<file path="config.mk">
export PLATFORM = asap7
export DESIGN_NAME = room_door_arbiter
export DESIGN_NICKNAME = d
export VERILOG_FILES = /design/src/rtl/room_door_arbiter.sv
export SDC_FILE = /design/constraint.sdc
export NUM_CORES = 1
export LEC_CHECK = 0
export ABC_AREA = 1
export BUFFER_PORTS_ARGS = -buffer_cell BUFx2_ASAP7_75t_R
export CORE_UTILIZATION = 47
export CORNER = WC
export DETAILED_ROUTE_END_ITERATION = 16
export GPL_TIMING_DRIVEN = 0
export PLACE_DENSITY = 0.74
export SLEW_MARGIN = 30
export SYNTH_ARGS = -nofsm -noshare
export SYNTH_HDL_FRONTEND = slang
export SYNTH_HIERARCHICAL = 1
export SYNTH_MINIMUM_KEEP_SIZE = 0
export SYNTH_SLANG_ARGS = --single-unit
</file>
<file path="constraint.sdc">
# times in ps, capacitances in fF
create_clock -name clk -period 638 [get_ports clk]
set_input_delay 127.6 -clock clk [delete_from_list [all_inputs] [get_ports clk]]
set_output_delay 127.6 -clock clk [all_outputs]
set_load 1 [all_outputs]
</file>
<file path="src/rtl/room_door_arbiter.sv">
// Room occupancy arbiter: one room, N_DOORS entrance doors, a single shared
// occupancy budget. Grants one door at a time in round-robin order, counts
// entries through the granted door, and accepts exits on any door at any time.
// A person passing in through a door that is not open raises a sticky ALARM.

// Per-door lane: flags a pass-in through a closed door, forwards the exit pulse.
module room_door_lane (
  input  logic in_p,
  input  logic open_q,
  input  logic out_p,
  output logic bypass,
  output logic exit_p
);
  assign bypass = in_p & ~open_q;
  assign exit_p = out_p;
endmodule

module room_door_arbiter #(
  parameter int N_DOORS     = 4,
  parameter int CAP         = 15,
  parameter int CNT_W       = 4,
  parameter int OPEN_CYCLES = 8
) (
  input  logic               clk,
  input  logic               CLR,
  input  logic               T,
  input  logic [N_DOORS-1:0] ENT,
  input  logic [N_DOORS-1:0] IN,
  input  logic [N_DOORS-1:0] OUT,
  output logic [N_DOORS-1:0] OPEN,
  output logic               CLOSE,
  output logic [CNT_W-1:0]   COUNT,
  output logic               ALARM
);

  localparam int PTR_W = (N_DOORS > 1) ? $clog2(N_DOORS) : 1;
  localparam int TMR_W = $clog2(OPEN_CYCLES + 1);
  // Wide enough for COUNT plus one entry minus up to N_DOORS exits, signed.
  localparam int SUM_W = CNT_W + $clog2(N_DOORS) + 1;

  typedef enum logic {IDLE, GRANT} state_t;

  state_t             st;
  logic [PTR_W-1:0]   ptr;
  logic [PTR_W-1:0]   g;
  logic [TMR_W-1:0]   timer;

  logic [N_DOORS-1:0] bypass_v;
  logic [N_DOORS-1:0] exit_v;

  logic               found;
  logic [PTR_W-1:0]   pick;
  logic [PTR_W-1:0]   g_inc;
  logic               entry;
  logic               grant_ok;
  logic               release_door;
  logic [SUM_W-1:0]   nexit;
  logic signed [SUM_W-1:0] nxt;
  logic [CNT_W-1:0]   cnt_nxt;

  // One lane per door for the closed-door bypass check and exit forwarding.
  genvar gi;
  generate
    for (gi = 0; gi < N_DOORS; gi++) begin : g_lane
      room_door_lane u_lane (
        .in_p   (IN[gi]),
        .open_q (OPEN[gi]),
        .out_p  (OUT[gi]),
        .bypass (bypass_v[gi]),
        .exit_p (exit_v[gi])
      );
    end
  endgenerate

  // Room is closed when full or outside visiting time.
  assign CLOSE = (COUNT == CNT_W'(CAP)) || !T;

  // Round-robin pick: first requesting door at or after ptr, wrapping.
  always_comb begin
    found = 1'b0;
    pick  = '0;
    for (int k = 0; k < N_DOORS; k++) begin
      int s;
      s = int'(ptr) + k;
      if (s >= N_DOORS) s = s - N_DOORS;
      if (!found && ENT[PTR_W'(s)]) begin
        found = 1'b1;
        pick  = PTR_W'(s);
      end
    end
  end

  // Grant/release decisions for the current cycle.
  always_comb begin
    g_inc        = (g == PTR_W'(N_DOORS - 1)) ? '0 : g + PTR_W'(1);
    grant_ok     = T && (COUNT < CNT_W'(CAP)) && found;
    // An entry only counts while visiting time is on; a T drop wins over IN.
    entry        = (st == GRANT) && T && IN[g];
    release_door = (st == GRANT) &&
                   (!T || IN[g] || (timer == TMR_W'(OPEN_CYCLES - 1)));
  end

  // Net occupancy: one possible entry minus every exit, clamped at zero.
  always_comb begin
    nexit = '0;
    for (int i = 0; i < N_DOORS; i++) nexit = nexit + SUM_W'(exit_v[i]);
    nxt = $signed(SUM_W'(COUNT)) + $signed(SUM_W'(entry)) - $signed(nexit);
    if (nxt[SUM_W-1])
      cnt_nxt = '0;
    else if (|nxt[SUM_W-2:CNT_W])
      cnt_nxt = CNT_W'(CAP);  // unreachable while grants stop at CAP
    else
      cnt_nxt = nxt[CNT_W-1:0];
  end

  // Door FSM: IDLE picks a door, GRANT holds it open until IN, timeout or T drop.
  always_ff @(posedge clk) begin
    if (CLR) begin
      st    <= IDLE;
      OPEN  <= '0;
      ptr   <= '0;
      g     <= '0;
      timer <= '0;
    end else begin
      case (st)
        IDLE: begin
          if (grant_ok) begin
            OPEN  <= {{(N_DOORS-1){1'b0}}, 1'b1} << pick;
            g     <= pick;
            timer <= '0;
            st    <= GRANT;
          end
        end
        GRANT: begin
          if (release_door) begin
            OPEN <= '0;
            ptr  <= g_inc;
            st   <= IDLE;
          end else begin
            timer <= timer + TMR_W'(1);
          end
        end
        default: begin
          OPEN <= '0;
          st   <= IDLE;
        end
      endcase
    end
  end

  // Occupancy register, updated every cycle in every state.
  always_ff @(posedge clk) begin
    if (CLR) COUNT <= '0;
    else     COUNT <= cnt_nxt;
  end

  // Sticky alarm on any pass-in through a door that was not open.
  always_ff @(posedge clk) begin
    if (CLR)            ALARM <= 1'b0;
    else if (|bypass_v) ALARM <= 1'b1;
  end

endmodule
</file>
# ---- Word-level counts from Yosys, hierarchy flattened
# Index checks and enable logic that the tools add are counted.
dict set report word_totals {
  inputBits 15
  output_inout_bits 10
  register_bits 18
}
dict set report op_classes {
  n_reduce_logical 22
  n_mux 37
  n_addsub 14
  n_eq_ne 6
  n_lt_le_gt_ge 10
  bitwise 9
  n_shift 1
}
# op count
set op_table {}
lappend op_table {{4-bit 2-to-1 mux} 5}
lappend op_table {{2-bit 2-to-1 mux} 9}
lappend op_table {{2-bit by 4-bit < comparator with 1-bit output, second input constant} 4}
lappend op_table {{4-bit one-hot mux with 2 select lines} 2}
lappend op_table {{1-bit 2-to-1 mux} 15}
lappend op_table {{1-bit binary-select mux with 2-bit select} 5}
lappend op_table {{3-bit greater-or-equal comparator, second input constant} 3}
lappend op_table {{1-bit logical AND} 8}
lappend op_table {{2-bit AND reduction} 4}
lappend op_table {{2-bit by 1-bit subtractor with 2-bit output, second input constant} 4}
lappend op_table {{2-bit by 2-bit adder with 3-bit output, second input constant} 2}
lappend op_table {{5-bit by 4-bit subtractor with 6-bit output} 1}
lappend op_table {{4-bit by 1-bit adder with 5-bit output} 1}
lappend op_table {{1-bit NOT} 5}
lappend op_table {{3-bit by 1-bit adder with 4-bit output} 1}
lappend op_table {{4-bit by 1-bit adder with 4-bit output, second input constant} 1}
lappend op_table {{1-bit AND} 4}
lappend op_table {{4-bit by 3-bit equality test with 1-bit output, second input constant} 1}
lappend op_table {{4-bit equality test, second input constant} 1}
lappend op_table {{1-bit logical NOT} 4}
lappend op_table {{4-bit < comparator, second input constant} 1}
lappend op_table {{2-bit inequality test, second input constant} 2}
lappend op_table {{2-bit OR reduction} 2}
lappend op_table {{4-bit OR reduction} 1}
lappend op_table {{other kinds (11)} 13}

# ---- Logic depth before layout (Yosys ltp)
# Gate-level depths: netlist (run 1).
dict set report depth {
  ltp_word 18
  mapped_depth 12
  depth_no_buf 12
}

# ---- Hierarchy
# The synthesis (run 1) kept the hierarchy.
# mod area_per_inst_um2 seq_area_each_um2 n_inst cells_each
set modules_own_cells {}
lappend modules_own_cells {room_door_arbiter 21.753 5.249 1 191}
lappend modules_own_cells {room_door_lane 0.277 0.000 4 3}

# ---- Least setup slack after synthesis (run 1)
# OpenSTA, ideal clock, no wires.
dict set report synth_timing {
  kind {register to register}
  from {reg g[0]}
  to {reg COUNT[1]}
  arrival_ps 562.3
  required_ps 609.6
  path_stages_with_launch 13
  path_buffers 0
  synth_period_minus_slack_ps 590.8
  slack_ps 47.2
  path_cell_list {DFFHQNx1 -> INVx1 -> NAND2x1 -> AOI21x1 -> AOI21x1 -> OR3x1 -> FAx1 -> NAND2x1 -> FAx1 -> INVx1 -> OR3x1 -> INVx1 -> OA21x2}
}
dict set report synth_via {
  elab_chain_cells 7
}
# item line
set synth_rtl {}
lappend synth_rtl {{start, declared} 45} ;# logic [PTR_W-1:0] g;
lappend synth_rtl {{start signal, assigned} 129} ;# g <= pick;
lappend synth_rtl {{1-bit binary-select mux with 2-bit select *} 98} ;# entry = (st == GRANT) && T && IN[g];
lappend synth_rtl {{1-bit 2-to-1 mux (implied by the code) *} 98}
lappend synth_rtl {{1-bit logical AND *} 98}
lappend synth_rtl {{4-bit by 1-bit adder with 5-bit output *} 107} ;# nxt = $signed(SUM_W'(COUNT)) + $signed(SUM_W'(entry)) - $signed(nexit);
lappend synth_rtl {{5-bit by 4-bit subtractor with 6-bit output *} 107}
lappend synth_rtl {{2-bit OR reduction} 110} ;# else if (|nxt[SUM_W-2:CNT_W])
lappend synth_rtl {{4-bit 2-to-1 mux} 110}
lappend synth_rtl {{end signal, assigned} 154} ;# else COUNT <= cnt_nxt;
lappend synth_rtl {{end, declared} 32} ;# output logic [CNT_W-1:0] COUNT,
# Mark *: on every way between the ends. The rest lies on a longest branch, timed or not. The select of a mux whose other input is x is not followed.
# A chain may end at the register's enable or synchronous reset.

# ---- Worst setup path in the final report (run 1)
dict set report layout_timing {
  from {reg g[0]}
  to {reg COUNT[2]}
}
# The elaborated chain is that of the path after synthesis.

==> results of run 1 <==
## how the worst min path moves through the flow
| stage | end | slack, ps | from |
|---|---|---|---|
| final | timer[3] | 84 | timer[3] |
| after global routing | timer[3] | 87 | timer[3] |
| after CTS | timer[3] | 85 | timer[3] |
| after detailed placement | timer[3] | 85 | timer[3] |
| after global placement | timer[3] | 85 | timer[3] |
| after floorplan | timer[3] | 82 | timer[3] |
## worst max-delay path, cell delays in order (launching register included)
cell and delay, ps:
DFFHQNx1 101, INVx1 40, NAND2x1 21, AOI21x1 22
AOI21x1 28, OR3x1 54, FAx1 89, NAND2x1 44
FAx1 43, BUFx2 44, XOR2x2 49, OA21x2 30
## flip-flops by register name (all words and copies together) (netlist names)
| name | flops |
|---|---|
| COUNT | 4 |
| OPEN | 4 |
| timer | 4 |
| g | 2 |
| ptr | 2 |
| ALARM | 1 |
| st | 1 |
## routing by layer
| metal | track usage (%) | routed length, um |
|---|---|---|
| M5 | 2.25 | 16 |
| M3 | 11.5 | 168 |
| M2 | 12.7 | 127 |
| M4 | 1.78 | 22 |
| M6 | 0 | 0 |
| M7 | 0 | 0 |
## layout make-up
type / instances / share of cell area (%)
Tap cell: 50 / 5.52
Timing Repair Buffer: 24 / 6.63
Buffer: 8 / 2.93
Clock buffer: 4 / 1.27
Inverter: 35 / 6.29
Multi-Input combinational cell: 142 / 57.5
Sequential cell: 18 / 19.9
## cells by family (layout without fill, tap and decap cells)
kind of cell             after synthesis  in the layout  synth area share, %
adder cells (fa/ha/maj)                4              4                 3.25
AND/OR/NAND/NOR                       89             89                 37.7
AO/OA/AOI/OAI                         43             43                 21.2
flip-flops                            18             18                 23.0
XOR/XNOR                               6              6                 4.21
buffers and inverters                 43             71                 10.7
## cells in the mapped netlist, drive strengths merged (4+ instances only)
cell / number / area (um^2)
AND2: 4 / 0.350
AND3: 5 / 0.452
AO21: 6 / 0.525
AOI21: 19 / 2.22
BUF: 8 / 0.773
DFFHQN: 18 / 5.25
INV: 35 / 1.66
NAND2: 44 / 4.14
NOR2: 28 / 2.74
OA21: 5 / 0.510
OAI21: 9 / 1.05
XOR2: 4 / 0.642
## timing repair
item,CTS,global route
setup buffers,1,3
endpoints found under the setup margin,3,3
pin swaps,1,2
## stage by stage
step	cell area, um^2	utilization [%]	cells	setup TNS [ps]
floorplan	22.9	-	203	0
global placement	25.8	55.3	273	0
detailed placement	25.8	55.3	273	-1.89
CTS	26.2	56.1	278	0
global route	26.4	56.6	281	0
finish	26.4	56.6	281	0
## power by group
group / total [uW] / internal, uW / switching [uW] / leakage [uW]
logic: 52.5 / 23.8 / 28.4 / 0.235
clock network: 14.1 / 6.00 / 8.11 / 0.00471
registers: 35.5 / 31.9 / 3.61 / 0.0478
==> metrics.yaml, run 1 <==
status:
  status: "finished clean"
route:
  drc: 0
  drtPass1Iterations: 4
  viasPerCell: 5.45
  ant_nets: 0
  wl_per_cell_um: 1.19
  wl_um: 335
  first_iter_violations: 8
  vias: 1531
critical_path:
  worstRegToRegCells: 11
  crit_start: "g[0]"
  rr_endpoint: "COUNT[2]"
  timing.rr.start: "g[0]"
  crit_path_end_kind: "flip-flop"
  reg2reg_setup_slack_ps: 54
  cp-endpoint: "COUNT[2]"
  critPathKind: "flip-flop to flip-flop"
  cp-start-kind: "flip-flop"
  crit_arrival_ps: 631
  critical_path.max_fanout: 4
  crit_required_ps: 685
power_and_ir_drop:
  p_leak_uw: 0.288
  ir_drop_mv: 0.825
  fin_total_pwr_uw: 102
  p_per_area_nw_per_um2: 3870
cells_and_area:
  antenna-diode-count: 0
  register_area_um2: 5.25
  drive_gt1_share_pct: 30.7
  layout_common_cells: "39 x NAND2x1, 34 x BUFx2, 30 x INVx1"
  multi_input_area_um2: 15.2
  fillers: 303
  syn_to_final_growth_pct: 15.5
  final_nets: 250
  final_common_cell: "NAND2x1"
yosys:
  syn_nets: 221
  seq_area_frac_synth_pct: 23.0
  yosysWarnings: 36
  synthFlopType: "DFFHQNx1"
  ys_seq_elements: 18
  yosysUniqueCellTypes: 29
  syn_inst: 203
  async_reset_ff_share_pct: 0
  avgSynthCellArea_um2: 0.113
  syn_area_um2: 22.9
clock_tree:
  cts_buffers: 3
  cts_hold_buffers: 0
  cts_tree: "built"
  cts_max_level: 1
  clk_path_buf_depth: 2
  cts.sinks: 18
  clkLatencyLatePin_ps: 67
  clk_pin_slew_ps: 50
  cts-root-buf: "BUFx2"
  cts_resized: 0
floorplan:
  start_util_pct: 49.0
  die_w_um: 8.97
  core_um2: 46.7
  io_pins: 25
  die_h_um: 8.97
  design.die.area_um2: 80.5
  fp-row-count: 25
min_path:
  hold_path.class: "flip-flop to flip-flop"
  whs_path_depth: 1
timing:
  rsz0062_at_grt: "false"
  setup_ws_ps: 54.2
  hold_ws_ps: 83.7
  fin_crit_sh_pct: 91.5
  finalMaxSlewViolations: 0
  finClkSkew_ps: 6.48
  fmax_mhz: 1710
  slew_headroom_pct: 60.7
  setup_viol: 0
  final.min_clock_period_ps: 584
  hold_violations: 0
  worst_pin_slew_ps: 126
global_route:
  grt_pass1_vias: 1497
  grt_usage_pct: 5.80
  grt_max_degree: 11
  grt.overflow.total: 0
  grt_pass1_wl_um: 602
placement:
  place_ws_ps: -1.25
  place_congestion: 0.505
  post-dp-hpwl_um: 302
  io_buffers: 20
job:
  cap_viol_max_count: 0
(Power assumes the default switching activity.)
==> run 2, diff against run 1 <==
--- a/config.mk
+++ b/config.mk
@@ -12,6 +12,7 @@
 export DETAILED_ROUTE_END_ITERATION = 16
 export GPL_TIMING_DRIVEN = 0
 export PLACE_DENSITY = 0.74
+export REMOVE_ABC_BUFFERS = 1
 export SLEW_MARGIN = 30
 export SYNTH_ARGS = -nofsm -noshare
 export SYNTH_HDL_FRONTEND = slang
==> metrics.yaml, run 2 (synthesis gave the netlist of run 1 again) <==
status:
  status: "finished clean"
timing:
  hold_ws_ps: 83.8
  fin_crit_sh_pct: 96.4
  finalMaxSlewViolations: 0
  setup_viol: 0
  finClkSkew_ps: 7.68
  hold_violations: 0
  slew_headroom_pct: 52.9
  fmax_mhz: 1630
  worst_pin_slew_ps: 151
  final.setup.tns_ps: 0
  setup_ws_ps: 23.1
  final.min_clock_period_ps: 615
global_route:
  grt_max_degree: 14
  grt_pass1_vias: 1449
  grt_pass1_wl_um: 607
  grt_usage_pct: 5.88
  grt.overflow.total: 0
cells_and_area:
  layout_common_cells: "39 x NAND2x1, 31 x BUFx2, 29 x INVx1"
  instances_no_fill: 276
  multi_input_area_um2: 15.2
  top_regs: "COUNT: 4 flops, OPEN: 4 flops, timer: 4 flops"
  drive_gt1_share_pct: 30.1
  antenna-diode-count: 0
  final_common_cell: "NAND2x1"
  register_area_um2: 5.26
  syn_to_final_growth_pct: 13.0
  final_nets: 245
  fillers: 279
placement:
  io_buffers: 24
  place_congestion: 0.512
  post-dp-hpwl_um: 293
  place_inst: 269
  place_ws_ps: 5.32
clock_tree:
  clkLatencyLatePin_ps: 67
  clk_path_buf_depth: 2
  cts_tree: "built"
  clk_pin_slew_ps: 50
  cts_hold_buffers: 0
  cts.sinks: 18
  cts_buffers: 3
  cts_max_level: 1
  cts-root-buf: "BUFx2"
route:
  drtPass1Iterations: 2
  wl_per_cell_um: 1.25
  wl_um: 346
  vias: 1551
  ant_nets: 0
  viasPerCell: 5.62
  drc: 0
  first_iter_violations: 26
critical_path:
  crit_path_end_kind: "flip-flop"
  reg2reg_setup_slack_ps: 23
  critical_path.max_fanout: 4
  crit_required_ps: 684
  worstRegToRegCells: 12
  timing.rr.start: "g[0]"
  crit_arrival_ps: 661
  rr_endpoint: "COUNT[0]"
  cp-start-kind: "flip-flop"
  crit_start: "g[0]"
  critPathKind: "flip-flop to flip-flop"
min_path:
  hold_path.class: "flip-flop to flip-flop"
  whs_endpoint: "timer[3]"
  whs_path_depth: 1
  hold_start: "timer[3]"
job:
  cap_viol_max_count: 0
power_and_ir_drop:
  p_leak_uw: 0.275
  ir_drop_mv: 0.974
  p_per_area_nw_per_um2: 3870
floorplan:
  die_h_um: 8.97
  start_util_pct: 49.0
  core_um2: 46.7
  design.die.area_um2: 80.5
  die_w_um: 8.97
  fp-row-count: 25
  io_pins: 25
run 2: cell types whose count changed in the layout (fill, tap and decap cells not counted), sizes merged:
cell | previous run | this run
BUF | 36 | 31
run 2: area by class of cell:
type | instances | area share, %
Tap cell | 50 | 5.64
Timing Repair Buffer | 27 | 7.62
Multi-Input combinational cell | 142 | 58.7
Inverter | 35 | 6.49
Clock buffer | 4 | 1.13
Sequential cell | 18 | 20.4
run 2: repair_timing:
item	CTS	global route
setup buffers	0	3
setup endpoints to repair	0	3
resized for setup	0	1
run 2: worst max-delay path by stage:
stage / endpoint / slack [ps] / cells past startpoint
3_5_place_dp: COUNT[0] / 5 / 12
3_3_place_gp: COUNT[0] / 6 / 12
6_report: COUNT[0] / 23 / 12
4_1_cts: COUNT[0] / 3 / 12
5_1_grt: COUNT[0] / -1 / 12
2_1_floorplan: COUNT[1] / 47 / 12
run 2: worst max-delay path, stage by stage (launching register included):
cell and delay, ps:
DFFHQNx1 110, BUFx2 45, NAND2x1 16, AOI21x1 20
AOI21x1 27, OR3x1 55, FAx1 83, NAND2x1 35
FAx1 62, INVx1 31, OR3x1 48, INVx1 22
OA21x2 37
run 2: layer usage:
metal | vias up | track usage (%) | wire length [um]
M1 | 666 | - | -
M7 | - | 0 | 0
M2 | 812 | 14.1 | 150
M4 | 16 | 2.26 | 27
M6 | 0 | 0 | 0
M3 | 57 | 10.7 | 154
M5 | 0 | 1.76 | 13
run 2: through the flow:
stage                     total power, uW  cell area [um^2]  util, %
after CTS                            99.4              25.6     54.9
after global placement               87.1              25.3     54.2
after detailed placement             87.3              25.3     54.3
final                                 100              25.8     55.4
after global routing                  105              25.8     55.4
after floorplan                      79.0              22.1        -
run 2: power breakdown:
group          total, uW  switching (uW)  internal [uW]
Sequential          36.3            4.28           31.9
Combinational       50.9            27.7           22.9
Clock               12.8            7.84           4.97
==> run 3, diff against run 2 <==
--- a/config.mk
+++ b/config.mk
@@ -6,6 +6,7 @@
 export NUM_CORES = 1
 export LEC_CHECK = 0
 export ABC_AREA = 1
+export ABC_CLOCK_PERIOD_IN_PS = 638
 export BUFFER_PORTS_ARGS = -buffer_cell BUFx2_ASAP7_75t_R
 export CORE_UTILIZATION = 47
 export CORNER = WC
==> constraint.sdc (replaced) <==
# times in ps, capacitances in fF
create_clock -name clk -period 638 [get_ports clk]
set_input_delay 0 -clock clk [delete_from_list [all_inputs] [get_ports clk]]
set_output_delay 0 -clock clk [all_outputs]
set_load 1 [all_outputs]
==> metrics.yaml, run 3 (synthesis gave the netlist of run 1 again) <==
status:
  status: "finished clean"
floorplan:
  fp-row-count: 25
  die_h_um: 8.97
  start_util_pct: 49.0
  design.die.area_um2: 80.5
  die_w_um: 8.97
  core_um2: 46.7
  io_pins: 25
critical_path:
  cp-start-kind: "flip-flop"
  crit_required_ps: 684
  crit_start: "g[0]"
  crit_arrival_ps: 662
  crit_path_end_kind: "flip-flop"
  worstRegToRegCells: 12
  critPathKind: "flip-flop to flip-flop"
  timing.rr.start: "g[0]"
  rr_endpoint: "COUNT[0]"
  critical_path.max_fanout: 4
  reg2reg_setup_slack_ps: 22
timing:
  fmax_mhz: 1620
  setup_ws_ps: 21.8
  setup_viol: 0
  finClkSkew_ps: 7.84
  worst_pin_slew_ps: 151
  hold_violations: 0
  fin_crit_sh_pct: 96.6
  slew_headroom_pct: 52.9
  finalMaxSlewViolations: 0
  final.min_clock_period_ps: 616
  hold_ws_ps: 14.3
cells_and_area:
  antenna-diode-count: 0
  instances_no_fill: 279
  top_regs: "COUNT: 4 flops, OPEN: 4 flops, timer: 4 flops"
  register_area_um2: 5.26
  fillers: 280
  multi_input_area_um2: 15.2
  layout_common_cells: "39 x NAND2x1, 34 x BUFx2, 29 x INVx1"
  final_common_cell: "NAND2x1"
  drive_gt1_share_pct: 31.0
  syn_to_final_growth_pct: 14.0
  stdcell_area_um2: 26.1
  final_nets: 248
route:
  first_iter_violations: 35
  drc: 0
  wl_um: 350
  vias: 1561
  wl_m2_um: 147
  drtPass1Iterations: 2
  ant_nets: 0
  viasPerCell: 5.59
  m4WireLength_um: 30
  wl_m3_um: 158
  wl_per_cell_um: 1.25
clock_tree:
  clk_path_buf_depth: 2
  cts_tree: "built"
  cts.sinks: 18
  cts_max_level: 1
  cts_buffers: 3
  clkLatencyLatePin_ps: 68
  clk_pin_slew_ps: 50
  cts-root-buf: "BUFx2"
placement:
  io_buffers: 24
  post-dp-hpwl_um: 293
  place_congestion: 0.512
  place_ws_ps: 15.0
  place_inst: 269
  placed_area_um2: 25.3
power_and_ir_drop:
  ir_drop_mv: 0.975
  p_leak_uw: 0.278
  fin_total_pwr_uw: 100
  p_per_area_nw_per_um2: 3850
global_route:
  grt_pass1_vias: 1458
  grt_max_degree: 14
  grt_usage_pct: 5.92
  grt_pass1_wl_um: 613
  grt.overflow.total: 0
min_path:
  whs_endpoint: "COUNT[3]"
  hold_path.class: "primary input to flip-flop"
  whs_path_depth: 4
  hold_start: "CLR"
job:
  cap_viol_max_count: 0
-- run 3: cell types whose count changed in the layout (fill, tap and decap cells not counted), sizes merged --
cell / change
BUF: +3
-- run 3: worst max path at each step --
stage               cells past startpoint  slack, ps       end
finish                                 12         22  COUNT[0]
global route                           12         -1  COUNT[0]
CTS                                    12          3  COUNT[0]
detailed placement                     12         15  COUNT[0]
global placement                       12         15  COUNT[0]
floorplan                              12         47  COUNT[1]
-- run 3: routing by layer --
metal  up-vias  global-route usage, %  share of wire (%)
M7           -                      0                  0
M1         672                      -                  -
M5           0                   1.76                3.7
M2         813                   14.0                 42
M3          60                   10.9                 45
M4          16                   2.31                8.6
M6           0                      0                  0
-- run 3: where the power goes --
| part | internal, uW | total (uW) | switching (uW) |
|---|---|---|---|
| clock | 4.97 | 12.8 | 7.87 |
| combinational | 23.1 | 51.1 | 27.8 |
| sequential | 31.9 | 36.3 | 4.28 |
| total | 60.0 | 100 | 40.0 |
-- run 3: area by class of cell --
class	count	share of cell area (%)
multi-input combinational	142	58.3
sequential	18	20.2
timing repair buffer	30	8.39
inverter	35	6.44
tap	50	5.60
clock buffer	4	1.12
-- run 3: repair_timing --
item | in CTS | in global routing
gates resized for setup | 0 | 1
endpoints found under the setup margin | 0 | 3
setup buffers | 0 | 3
endpoints found under the hold margin | 6 | 0
hold buffers | 3 | 0
-- run 3: critical path: stages, from the launching register on --
cell and delay [ps]:
DFFHQNx1 110, BUFx2 45, NAND2x1 16, AOI21x1 20, AOI21x1 27, OR3x1 54, FAx1 83, NAND2x1 35
FAx1 62, INVx1 33, OR3x1 49, INVx1 22, OA21x2 37
-- run 3: per-stage QoR --
stage / TNS [ps] / util [%]
finish: 0 / 55.8
global route: -1.25 / 55.8
CTS: 0 / 55.3
detailed placement: 0 / 54.3
global placement: 0 / 54.2
floorplan: 0 / -
